## src/rtl/keypad_pkg.sv

```systemverilog
// Shared FSM states, scan-code field positions and idle column value for keypad_emulator.
// Bounce states exist only when KEYPAD_EMU_BOUNCE_EN is defined.
package keypad_pkg;
  localparam int SCAN_W  = 4;
  localparam int ROW_MSB = 3;
  localparam int ROW_LSB = 2;
  localparam int COL_MSB = 1;
  localparam int COL_LSB = 0;

  localparam logic [SCAN_W-1:0] COL_IDLE = 4'hF;

  typedef enum logic [2:0] {
    IDLE    = 3'd0,
    HOLD    = 3'd1,
    GAP     = 3'd2
`ifdef KEYPAD_EMU_BOUNCE_EN
    ,
    BNC_IN  = 3'd3,
    BNC_OUT = 3'd4
`endif
  } kp_state_t;
endpackage

```

## src/rtl/keypad_bounce_gen.sv

```systemverilog
// Contact bounce generator: BOUNCE_PULSES pairs of BOUNCE_CYCLES-long half-periods after start.
// polarity=0 begins closed (press bounce), polarity=1 begins open (release bounce).
module keypad_bounce_gen #(
  parameter int BOUNCE_CYCLES = 16,
  parameter int BOUNCE_PULSES = 3
) (
  input  logic CLK,
  input  logic RESET,
  input  logic start,
  input  logic polarity,
  output logic contact,
  output logic finished
);
  localparam int TW = (BOUNCE_CYCLES > 1) ? $clog2(BOUNCE_CYCLES) : 1;
  localparam int PW = (BOUNCE_PULSES > 0) ? $clog2(BOUNCE_PULSES + 1) : 1;
  localparam logic [TW-1:0] T_LAST = TW'(BOUNCE_CYCLES - 1);
  localparam logic [PW-1:0] P_LAST = PW'(BOUNCE_PULSES - 1);

  logic          active;
  logic          half;
  logic          pol;
  logic [TW-1:0] timer;
  logic [PW-1:0] pulses;
  logic          half_end;

  assign half_end = (timer == T_LAST);
  assign finished = active && half_end && half && (pulses == P_LAST);
  assign contact  = active && (half == pol);

  always_ff @(posedge CLK or negedge RESET) begin
    if (!RESET) begin
      active <= 1'b0;
      half   <= 1'b0;
      pol    <= 1'b0;
      timer  <= '0;
      pulses <= '0;
    end else if (start) begin
      active <= 1'b1;
      half   <= 1'b0;
      pol    <= polarity;
      timer  <= '0;
      pulses <= '0;
    end else if (active) begin
      if (half_end) begin
        timer <= '0;
        half  <= ~half;
        // A pulse completes at the end of its second half-period.
        if (half) begin
          pulses <= pulses + PW'(1);
          if (pulses == P_LAST) active <= 1'b0;
        end
      end else begin
        timer <= timer + TW'(1);
      end
    end
  end
endmodule

```

## src/rtl/keypad_emulator.sv

```systemverilog
// 4x4 keypad key-side emulator: pulls the latched key's COLUMN low while its ROW is driven low.
// Optional contact bounce around the hold phase is compiled in with KEYPAD_EMU_BOUNCE_EN.
module keypad_emulator
  import keypad_pkg::*;
#(
`ifdef KEYPAD_EMU_BOUNCE_EN
  parameter int BOUNCE_CYCLES = 16,
  parameter int BOUNCE_PULSES = 3,
`endif
  parameter int RELEASE_GAP   = 32,
  parameter int HOLD_W        = 16
) (
  input  logic              CLK,
  input  logic              RESET,
  input  logic              KEY_REQ,
  input  logic [SCAN_W-1:0] KEY_CODE,
  input  logic [HOLD_W-1:0] HOLD_TIME,
  input  logic [3:0]        ROW,
  output logic [3:0]        COLUMN,
  output logic              BUSY,
  output logic              DONE
);
  localparam int GW = (RELEASE_GAP > 1) ? $clog2(RELEASE_GAP) : 1;
  localparam logic [GW-1:0] G_LAST = GW'(RELEASE_GAP - 1);

  kp_state_t         state;
  kp_state_t         nxt;
  logic [SCAN_W-1:0] code_q;
  logic [HOLD_W-1:0] hold_cnt;
  logic [GW-1:0]     gap_cnt;
  logic              done_q;
  logic              accept;
  logic              hold_last;
  logic              gap_last;
  logic              contact;

  assign accept    = (state == IDLE) && KEY_REQ;
  assign hold_last = (hold_cnt <= HOLD_W'(1));
  assign gap_last  = (gap_cnt == G_LAST);

`ifdef KEYPAD_EMU_BOUNCE_EN
  localparam bit BNC_ON = (BOUNCE_PULSES > 0);
  localparam kp_state_t PRESS_ST   = kp_state_t'(BNC_ON ? BNC_IN : HOLD);
  localparam kp_state_t RELEASE_ST = kp_state_t'(BNC_ON ? BNC_OUT : GAP);

  logic bnc_start;
  logic bnc_pol;
  logic bnc_contact;
  logic bnc_finished;

  // The generator is launched on the edge that enters each bounce phase.
  assign bnc_start = BNC_ON && (accept || ((state == HOLD) && hold_last));
  assign bnc_pol   = (state == HOLD);

  keypad_bounce_gen #(
    .BOUNCE_CYCLES(BOUNCE_CYCLES),
    .BOUNCE_PULSES(BOUNCE_PULSES)
  ) u_bounce (
    .CLK     (CLK),
    .RESET   (RESET),
    .start   (bnc_start),
    .polarity(bnc_pol),
    .contact (bnc_contact),
    .finished(bnc_finished)
  );
`else
  localparam kp_state_t PRESS_ST   = HOLD;
  localparam kp_state_t RELEASE_ST = GAP;
`endif

  always_ff @(posedge CLK or negedge RESET) begin
    if (!RESET) state <= IDLE;
    else        state <= nxt;
  end

  always_comb begin
    nxt     = state;
    contact = 1'b0;
    case (state)
      IDLE: if (KEY_REQ) nxt = PRESS_ST;
      HOLD: begin
        contact = 1'b1;
        if (hold_last) nxt = RELEASE_ST;
      end
      GAP:  if (gap_last) nxt = IDLE;
`ifdef KEYPAD_EMU_BOUNCE_EN
      BNC_IN: begin
        contact = bnc_contact;
        if (bnc_finished) nxt = HOLD;
      end
      BNC_OUT: begin
        contact = bnc_contact;
        if (bnc_finished) nxt = GAP;
      end
`endif
      default: nxt = IDLE;
    endcase
  end

  always_ff @(posedge CLK or negedge RESET) begin
    if (!RESET) begin
      code_q   <= '0;
      hold_cnt <= '0;
      gap_cnt  <= '0;
      done_q   <= 1'b0;
    end else begin
      // DONE lands in the first IDLE cycle so it never overlaps BUSY.
      done_q  <= (state == GAP) && gap_last;
      gap_cnt <= (state == GAP) ? gap_cnt + GW'(1) : '0;
      if (accept) begin
        code_q   <= KEY_CODE;
        hold_cnt <= (HOLD_TIME == '0) ? HOLD_W'(1) : HOLD_TIME;
      end else if ((state == HOLD) && !hold_last) begin
        hold_cnt <= hold_cnt - HOLD_W'(1);
      end
    end
  end

  assign BUSY = (state != IDLE);
  assign DONE = done_q;

  always_comb begin
    COLUMN = COL_IDLE;
    if (contact && !ROW[code_q[ROW_MSB:ROW_LSB]]) COLUMN[code_q[COL_MSB:COL_LSB]] = 1'b0;
  end
endmodule

```

## config.mk

```make
export PLATFORM = asap7
export DESIGN_NAME = keypad_emulator
export DESIGN_NICKNAME = d
export VERILOG_FILES = /design/src/rtl/keypad_pkg.sv /design/src/rtl/keypad_bounce_gen.sv /design/src/rtl/keypad_emulator.sv
export SDC_FILE = /design/constraint.sdc
export NUM_CORES = 1
export LEC_CHECK = 0
export BUFFER_PORTS_ARGS = -buffer_cell BUFx2_ASAP7_75t_R
export CORE_UTILIZATION = 55
export CORNER = BC
export CTS_CLUSTER_SIZE = 14
export DETAILED_ROUTE_END_ITERATION = 8
export MAX_ROUTING_LAYER = M5
export PLACE_DENSITY_LB_ADDON = 0.15
export SLEW_MARGIN = 5
export SYNTH_ARGS = -nofsm -noshare
export SYNTH_HDL_FRONTEND = slang
export SYNTH_SLANG_ARGS = --single-unit
export TNS_END_PERCENT = 30
```

## constraint.sdc

```tcl
# times in ps, capacitances in fF
create_clock -name CLK -period 290 [get_ports CLK]
set_clock_uncertainty 15 [all_clocks]
set_input_delay 58 -clock CLK [delete_from_list [all_inputs] [get_ports CLK]]
set_output_delay 58 -clock CLK [all_outputs]
set_load 3 [all_outputs]
```

Yosys cells after proc, flatten, opt, wreduce, memory -nomap -nowiden
Cells that the tools add are included.

Flip-flop bits (word level): 29. Bits of input ports: 27. Output and inout bits: 6. Word-level logic and storage cells: 44.

Add/subtract/negate cells: 2. Order comparisons: 4. Eq/ne operators: 6. Mux-type cells: 14. Bitwise operators: 1. Reductions and logical operators: 12.

Operators with widths (count): two-way mux 16 bit (3); <= comparator 16 x 1 -> 1 bit (second input constant) (1); logical NOT 16 bit (1); subtractor 16 x 1 -> 16 bit (second input constant) (1); two-way mux 3 bit (3); one-hot mux 3 bit (3 select lines) (1); less-than comparator 2 x 3 -> 1 bit (second input constant) (2); != test 2 bit (second input constant) (3); adder 5 x 1 -> 5 bit (second input constant) (1); equality test 5 bit (second input constant) (1); logical AND 1 bit (5); two-way mux 5 bit (1); two-way mux 4 bit (1); inverter 4 bit (1); equality test 3 x 1 -> 1 bit (second input constant) (1); equality test 3 x 2 -> 1 bit (second input constant) (1); logical NOT 3 bit (1); two-way mux 1 bit (3); AND reduction 3 bit (1); nonzero test 3 bit (1); binary-select mux 1 bit (select 2 bit) (1); demux 1 bit (select 2 bit) (1); greater-or-equal comparator 2 x 1 -> 1 bit (second input constant) (1); logical NOT 1 bit (2); nonzero test 2 bit (1).

Logic depth before layout (Yosys ltp)
Gate-level depths: netlist (run 1).

Depth after elaboration: 6. Depth in mapped cells: 7.

Worst setup path before layout (run 1)
OpenSTA, ideal clock, no wires.

Path type: input -> output. Start point: input ROW[1]. End point: output COLUMN[0]. Arrival time: 147.6 ps. Data required time: 217.0 ps. Slack: 69.4 ps. Stages on the path: 5. Path buffers: 0. Path through: AND2x2 AO21x1 OR2x2 AO21x1 OR3x1.

Word-level cells in the longest chain between the ends: 5.

Ends and longest elaborated chain: start: declaration (RTL line keypad_emulator.sv:18) `input logic [3:0] ROW,`; binary-select mux 1 bit (select 2 bit) (RTL line keypad_emulator.sv:124) `if (contact && !ROW[code_q[ROW_MSB:ROW_LSB]]) COLUMN[code_q[COL_MSB:COL_LSB]] = 1'b0;`; two-way mux 1 bit (not written as such) (RTL line keypad_emulator.sv:124); logical NOT 1 bit (RTL line keypad_emulator.sv:124); logical AND 1 bit (RTL line keypad_emulator.sv:124); two-way mux 4 bit (RTL line keypad_emulator.sv:124); end: declaration (RTL line keypad_emulator.sv:19) `output logic [3:0] COLUMN,`.

Every way passes these cells. The select of a mux whose other input is x is not followed.

Worst setup path after layout (run 1)
Start point: register code_q[3]. End point: output COLUMN[3].

Word-level cells in the longest chain between the ends: 5.

Ends and longest elaborated chain: start: declaration (RTL line keypad_emulator.sv:28) `logic [SCAN_W-1:0] code_q;`; start signal: assignment (RTL line keypad_emulator.sv:102) `code_q <= '0;`; start signal: assignment (RTL line keypad_emulator.sv:111) `code_q <= KEY_CODE;`; binary-select mux 1 bit (select 2 bit) (RTL line keypad_emulator.sv:124); two-way mux 1 bit (not written as such) (RTL line keypad_emulator.sv:124); logical NOT 1 bit (RTL line keypad_emulator.sv:124); logical AND 1 bit (RTL line keypad_emulator.sv:124); two-way mux 4 bit (RTL line keypad_emulator.sv:124).

Every way passes these cells. The select of a mux whose other input is x is not followed.

==> results.cfg, run 1 <==
[placement]
dp_cells = 277
placed_area_sq_um = 28.88
gp_congestion = 0.5567
io_buffers = 32
place_hpwl_um = 330.2

[power]
cellLeakagePower_nw = 15.69
switching_share_pct = 29.68
power_frac_comb_pct = 11.1
peakVddDrop_mv = 1.807
pwr-share-seq_pct = 49.9
pwr-share-clk_pct = 39.0
switching_power_uw = 55.72
power_density_nw_per_um2 = 6413
p_int_uw = 132.0

[detailed_routing]
first_iter_violations = 93
routed_wl_um = 443
drc = 0
wl_m2_um = 175
via_per_inst = 6.434
m3_length_um = 217
dr.pass1.iters = 3
wl_m4_um = 36
wl_per_cell_um = 1.577
ant_nets = 0
num_vias = 1808

[synth]
synth_area_leader_cell = DFFASRHQNx1
synth_area_leaders = DFFASRHQNx1 43%, AND3x1 4.6%, INVx1 4.2%
netlist_instances = 178
yosysTopAreaCellShare_pct = 42.82
synthesis.area_sq_um = 24.79
ys_seq_area_share_pct = 42.82
ys_seq_elements = 28
ys_types = 32
avgSynthCellArea_sq_um = 0.1392
ys_warn_count = 1

[floorplan]
die-area_sq_um = 75.92
rows = 24
core_area_sq_um = 43.04
die_y_um = 8.713
die_w_um = 8.713
io_pins = 33
start_util_pct = 57.59

[timing]
fin_crit_ps = 276.4
setup_violations = 0
fin_crit_sh_pct = 95.32
maxSlewViolCount = 0
slew_headroom_pct = 58.66
hold_ws_ps = 11.15
rsz0062_at_grt = false
fmax_mhz = 3617
tightest_slew_ps = 132.3
hold_violations = 0
fin_tns_setup_ps = 0

[grt]
grt-ovfl-total = 0
grt_start_max_net_pins = 29
grt_pass1_vias = 1631
grtUsageTotal_pct = 9.552
grt_pass1_wl_um = 729

[cells_and_area]
final_cells = 281
final_cell_area_sq_um = 29.28
finalCoreUtilization_pct = 68.02
area_growth_pct = 18.12
layout-drive-gt1-share_pct = 30.90
antenna_cells = 0
layout_common_cells = 35 x BUFx2, 28 x DFFASRHQNx1, 28 x TIEHIx1
final_common_cell = BUFx2
nets = 261

[flow_run]
cap_viol_max_count = 0

[worst_setup_path]
cpMostUsedCell = AO21x1
required_ps = 217
crit_type = reg2out
max_stage_delay_ps = 54
worstPathCellList = AND2x2 -> AO21x1 -> OR2x2 -> AO21x1 -> OR3x1 -> BUFx2
worstPathMaxFanout = 4
endpoint_kind = output pin
cp-start-kind = register
slowest_stage = DFFASRHQNx1
crit_arrival_ps = 203

[clock_network]
cts_made_buffers = 3
insertion_delay_ps = 39
clk_path_buf_depth = 2
cts_tree = done
postCtsHoldBufs = 0
clockRootBuffer = BUFx2
cts_setup_buffers = 0
cts-resized-gates = 0
clkTransAtPathRegs_ps = 35
clock-sinks = 28
htreeDepth = 1

[hold_path]
hp-class = in2async

[status]
outcome = finished clean
-- synth_stat cells --
cell type	instances
DFFASRHQNx1	28
INVx1	24
AND3x1	13
NAND2x1	12
AND2x2	11
AO21x1	11
OR3x1	9
AND4x1	8
OR2x2	7
OAI21x1	5
AOI211x1	4
BUFx2	4
XNOR2x2	4
AO221x2	3
AO32x1	3
AOI21x1	3
BUFx6f	3
NOR2x1	3
OA211x2	3
OR4x1	3
OR5x1	3
XOR2x2	3
AND5x1	2
AND4x2	1
AO221x1	1
AO22x1	1
AO22x2	1
BUFx3	1
INVx2	1
NOR2x2	1
OA21x2	1
TIEHIx1	1
-- metrics by stage --
| stage | total power, mW | setup WS, ps |
|---|---|---|
| floorplan | 0.1050 | 69.38 |
| global placement | 0.1174 | 45.85 |
| detailed placement | 0.1175 | 45.67 |
| CTS | 0.1878 | 14.25 |
| global route | 0.1924 | 8.773 |
| finish | 0.1878 | 13.56 |
-- critical path: cells and delay by family, from the launching register on --
kind / cells / cell delay, ps
buffers and inverters: 1 / 17
AND/OR/NAND/NOR: 3 / 58
AO/OA/AOI/OAI: 2 / 35
flip-flops: 1 / 54
-- final cells by class --
| type | count | area (sq um) |
|---|---|---|
| Fill cell | 271 | 13.76 |
| Multi-Input combinational cell | 116 | 12.20 |
| Sequential cell | 28 | 10.61 |
| Timing Repair Buffer | 32 | 2.333 |
| Tap cell | 48 | 1.400 |
| Tie cell | 28 | 1.225 |
| Inverter | 25 | 1.108 |
| Clock buffer | 4 | 0.3937 |
-- path summary, 6_finish.rpt --
kind | start | to | slack (ps) | cells past startpoint
max in group asynchronous | RESET | hold_cnt[3] | 224 | 1
max | code_q[3] | COLUMN[3] | 14 | 6
min in group CLK | KEY_CODE[2] | code_q[2] | 15 | 2
max reg2reg | hold_cnt[4] | hold_cnt[12] | 52 | 6
min reg2reg | hold_cnt[2] | hold_cnt[2] | 33 | 1
min | RESET | DONE | 11 | 1
-- cells by family after synthesis --
| kind of cell | Yosys count | synth area share (%) |
|---|---|---|
| compound gates | 36 | 17.35 |
| flops | 28 | 42.82 |
| buf+inv | 33 | 7.765 |
| simple gates | 73 | 27.35 |
| other cells | 1 | 0.1765 |
| xor+xnor | 7 | 4.529 |
-- sequential cells by signal (all words and copies together) (netlist names) --
signal and cells:
code_q 4, hold_cnt 16, DONE 1, gap_cnt 5, state 2
-- power by group through the flow --
| stage | Combinational [mW] | Clock, mW | Sequential, mW |
|---|---|---|---|
| CTS | 0.0208 | 0.0734 | 0.0937 |
| detailed placement | 0.0208 | 0 | 0.0967 |
| finish | 0.0209 | 0.0731 | 0.0937 |
| floorplan | 0.00832 | 0 | 0.0967 |
| global placement | 0.0206 | 0 | 0.0968 |
| global route | 0.0219 | 0.0768 | 0.0938 |
-- metal layers --
layer | vias up | global-route usage (%) | share of wire (%)
M4 | 18 | 1.769 | 8.1
M3 | 121 | 14.68 | 49
M6 | 0 | - | 0
M1 | 701 | - | -
M7 | - | - | 0
M2 | 968 | 17.00 | 40
M5 | 0 | 2.301 | 2.9
(Power assumes the default switching activity.)
==> run 2, diff against run 1 <==
--- a/config.mk
+++ b/config.mk
@@ -6,7 +6,7 @@
 export NUM_CORES = 1
 export LEC_CHECK = 0
 export BUFFER_PORTS_ARGS = -buffer_cell BUFx2_ASAP7_75t_R
-export CORE_UTILIZATION = 55
+export CORE_UTILIZATION = 23
 export CORNER = BC
 export CTS_CLUSTER_SIZE = 14
 export DETAILED_ROUTE_END_ITERATION = 8
@@ -15,5 +15,7 @@
 export SLEW_MARGIN = 5
 export SYNTH_ARGS = -nofsm -noshare
 export SYNTH_HDL_FRONTEND = slang
+export SYNTH_HIERARCHICAL = 1
+export SYNTH_MINIMUM_KEEP_SIZE = 0
 export SYNTH_SLANG_ARGS = --single-unit
 export TNS_END_PERCENT = 30
==> run 2 against run 1 <==
Via count is 2.4% lower. Combinational power is 2% higher. Routed wire length is 25% higher. Utilization is 40 points lower. Register-to-register slack worse by 5 ps. Clock-buffer cell count stayed put. Synthesized cell count stayed put. Highest routed layer unchanged.
==> results.cfg, run 2 <==
[worst_setup_path]
rr_startpoint = hold_cnt[4]
timing.rr.end = hold_cnt[2]
cpMostUsedCell = AO21x1
ff2ff_setup_slack_ps = 48
crit_type = reg2out
slowest_stage = DFFASRHQNx1
crit_arrival_ps = 206
worstPathCellList = AND2x2 -> AO21x1 -> OR2x2 -> AO21x1 -> OR3x1 -> BUFx2
worstPathMaxFanout = 4
reg2regPathDepth = 5
cp-startpoint = code_q[3]
max_stage_delay_ps = 55
endpoint_kind = output pin
required_ps = 217
cp-start-kind = register
endpoint = COLUMN[1]

[detailed_routing]
drc = 0
via_per_inst = 5.694
wl_per_cell_um = 1.784
ant_nets = 0
first_iter_violations = 50
num_vias = 1765
dr.pass1.iters = 3
routed_wl_um = 553

[grt]
grt_start_max_net_pins = 29
grt_pass1_vias = 1734
grt_pass1_wl_um = 874
grtUsageTotal_pct = 5.948
grt-ovfl-total = 0

[timing]
maxSlewViolCount = 0
slew_headroom_pct = 70.89
setup_violations = 0
tightest_slew_ps = 93.16
fin_tns_setup_ps = 0
postLayoutSetupSlackWorst_ps = 11.46
fmax_mhz = 3590
hold_violations = 0
rsz0062_at_grt = false
fin_crit_sh_pct = 96.05
fin_crit_ps = 278.5

[floorplan]
start_util_pct = 23.42
rows = 38
die-area_sq_um = 153.3
die_w_um = 12.38
io_pins = 33
core_area_sq_um = 105.8
die_y_um = 12.38

[status]
outcome = finished clean

[clock_network]
cts_tree = done
cts_made_buffers = 3
cts_setup_buffers = 0
postCtsHoldBufs = 0
insertion_delay_ps = 40
clock-sinks = 28
clkTransAtPathRegs_ps = 37
cts-resized-gates = 0
clockRootBuffer = BUFx2
clk_path_buf_depth = 2
htreeDepth = 1

[synth]
synth_area_leaders = DFFASRHQNx1 43%, AND3x1 4.6%, INVx1 4.2%
ys_seq_elements = 28
synthesis.area_sq_um = 24.79
synth_commonest_cells = 28 x DFFASRHQNx1, 24 x INVx1, 13 x AND3x1
synthFlopType = DFFASRHQNx1
ys_types = 32
synth_fa_ha_area_share_pct = 0
ys_seq_area_share_pct = 42.82
yosys.area_share.xor_xnor_pct = 4.529
avgSynthCellArea_sq_um = 0.1392
ys_warn_count = 32
yosysTopAreaCellShare_pct = 42.82
netlist_instances = 178
synth_area_leader_cell = DFFASRHQNx1
synth_simple_gate_area_share_pct = 27.35
synth-compound-area-share_pct = 17.35
async_reset_ff_share_pct = 100.0
synth_comb_area_leader = simple AND/OR/NAND/NOR gates
yosysMostFrequentCell = DFFASRHQNx1

[cells_and_area]
antenna_cells = 0
top_register = hold_cnt
area_growth_pct = 21.76
nets = 262
layout-drive-gt1-share_pct = 31.20
largest_reg_flops = 16
final_common_cell = BUFx2
final_cells = 310
layout_common_cells = 35 x BUFx2, 28 x DFFASRHQNx1, 28 x TIEHIx1
reg.largest.list = hold_cnt (16), gap_cnt (5), code_q (4)

[hold_path]
hp-class = in2reg

[placement]
dp_cells = 306
post-place-ws_ps = 45.94
gp_congestion = 0.5669
io_buffers = 32
place_hpwl_um = 412.9

[power]
power_density_nw_per_um2 = 6343
total_power_uw = 191.4
peakVddDrop_mv = 1.838
cellLeakagePower_nw = 15.80

[flow_run]
cap_viol_max_count = 0
## run 2: report_power, final
group	switching (mW)	internal [mW]	total [mW]
clock	0.0464	0.0299	0.0764
sequential	0.000429	0.0933	0.0937
combinational	0.0124	0.00893	0.0213
total	0.0592	0.132	0.191
## run 2: cell families (layout without fill, tap and decap cells)
group | after synthesis | count (layout)
AO/OA/AOI/OAI | 36 | 36
XOR/XNOR | 7 | 7
buffers and inverters | 33 | 62
flip-flops | 28 | 28
other | 1 | 28
AND/OR/NAND/NOR | 73 | 73
## run 2: cell type report
cell class	instances	area, sq um
Clock buffer	4	0.3937
Fill cell	520	75.64
Inverter	25	1.108
Multi-Input combinational cell	116	12.20
Sequential cell	28	10.61
Tap cell	76	2.216
Tie cell	28	1.225
Timing Repair Buffer	33	2.420
## run 2: stage by stage
step | cell area, sq um | hold WS [ps] | util [%]
after floorplan | 25.97 | 26.10 | -
after global placement | 29.79 | 32.47 | 28.15
after detailed placement | 29.79 | 33.03 | 28.15
after CTS | 30.18 | 11.31 | 28.52
after global routing | 30.18 | 9.981 | 28.52
final | 30.18 | 11.35 | 28.52
## run 2: per-layer routing
| layer | share of wire, % | GRT usage [%] | routed length (um) |
|---|---|---|---|
| M5 | 2.5 | 1.198 | 14 |
| M2 | 44 | 10.53 | 244 |
| M6 | 0 | - | 0 |
| M3 | 48 | 9.104 | 263 |
| M4 | 5.4 | 1.421 | 30 |
| M7 | 0 | - | 0 |
## run 2: worst min path at each step
stage	start	endpoint	slack, ps	cells past startpoint
after CTS	KEY_CODE[2]	code_q[2]	11	2
final	KEY_CODE[2]	code_q[2]	11	2
after floorplan	RESET	DONE	26	0
after detailed placement	hold_cnt[2]	hold_cnt[2]	33	1
after global placement	hold_cnt[2]	hold_cnt[2]	32	1
after global routing	KEY_CODE[2]	code_q[2]	10	2
## run 2: critical path, delay by kind of cell (launching register included)
kind | cells | cell delay [ps]
compound gates | 2 | 35
buf+inv | 1 | 17
flops | 1 | 55
simple gates | 3 | 58
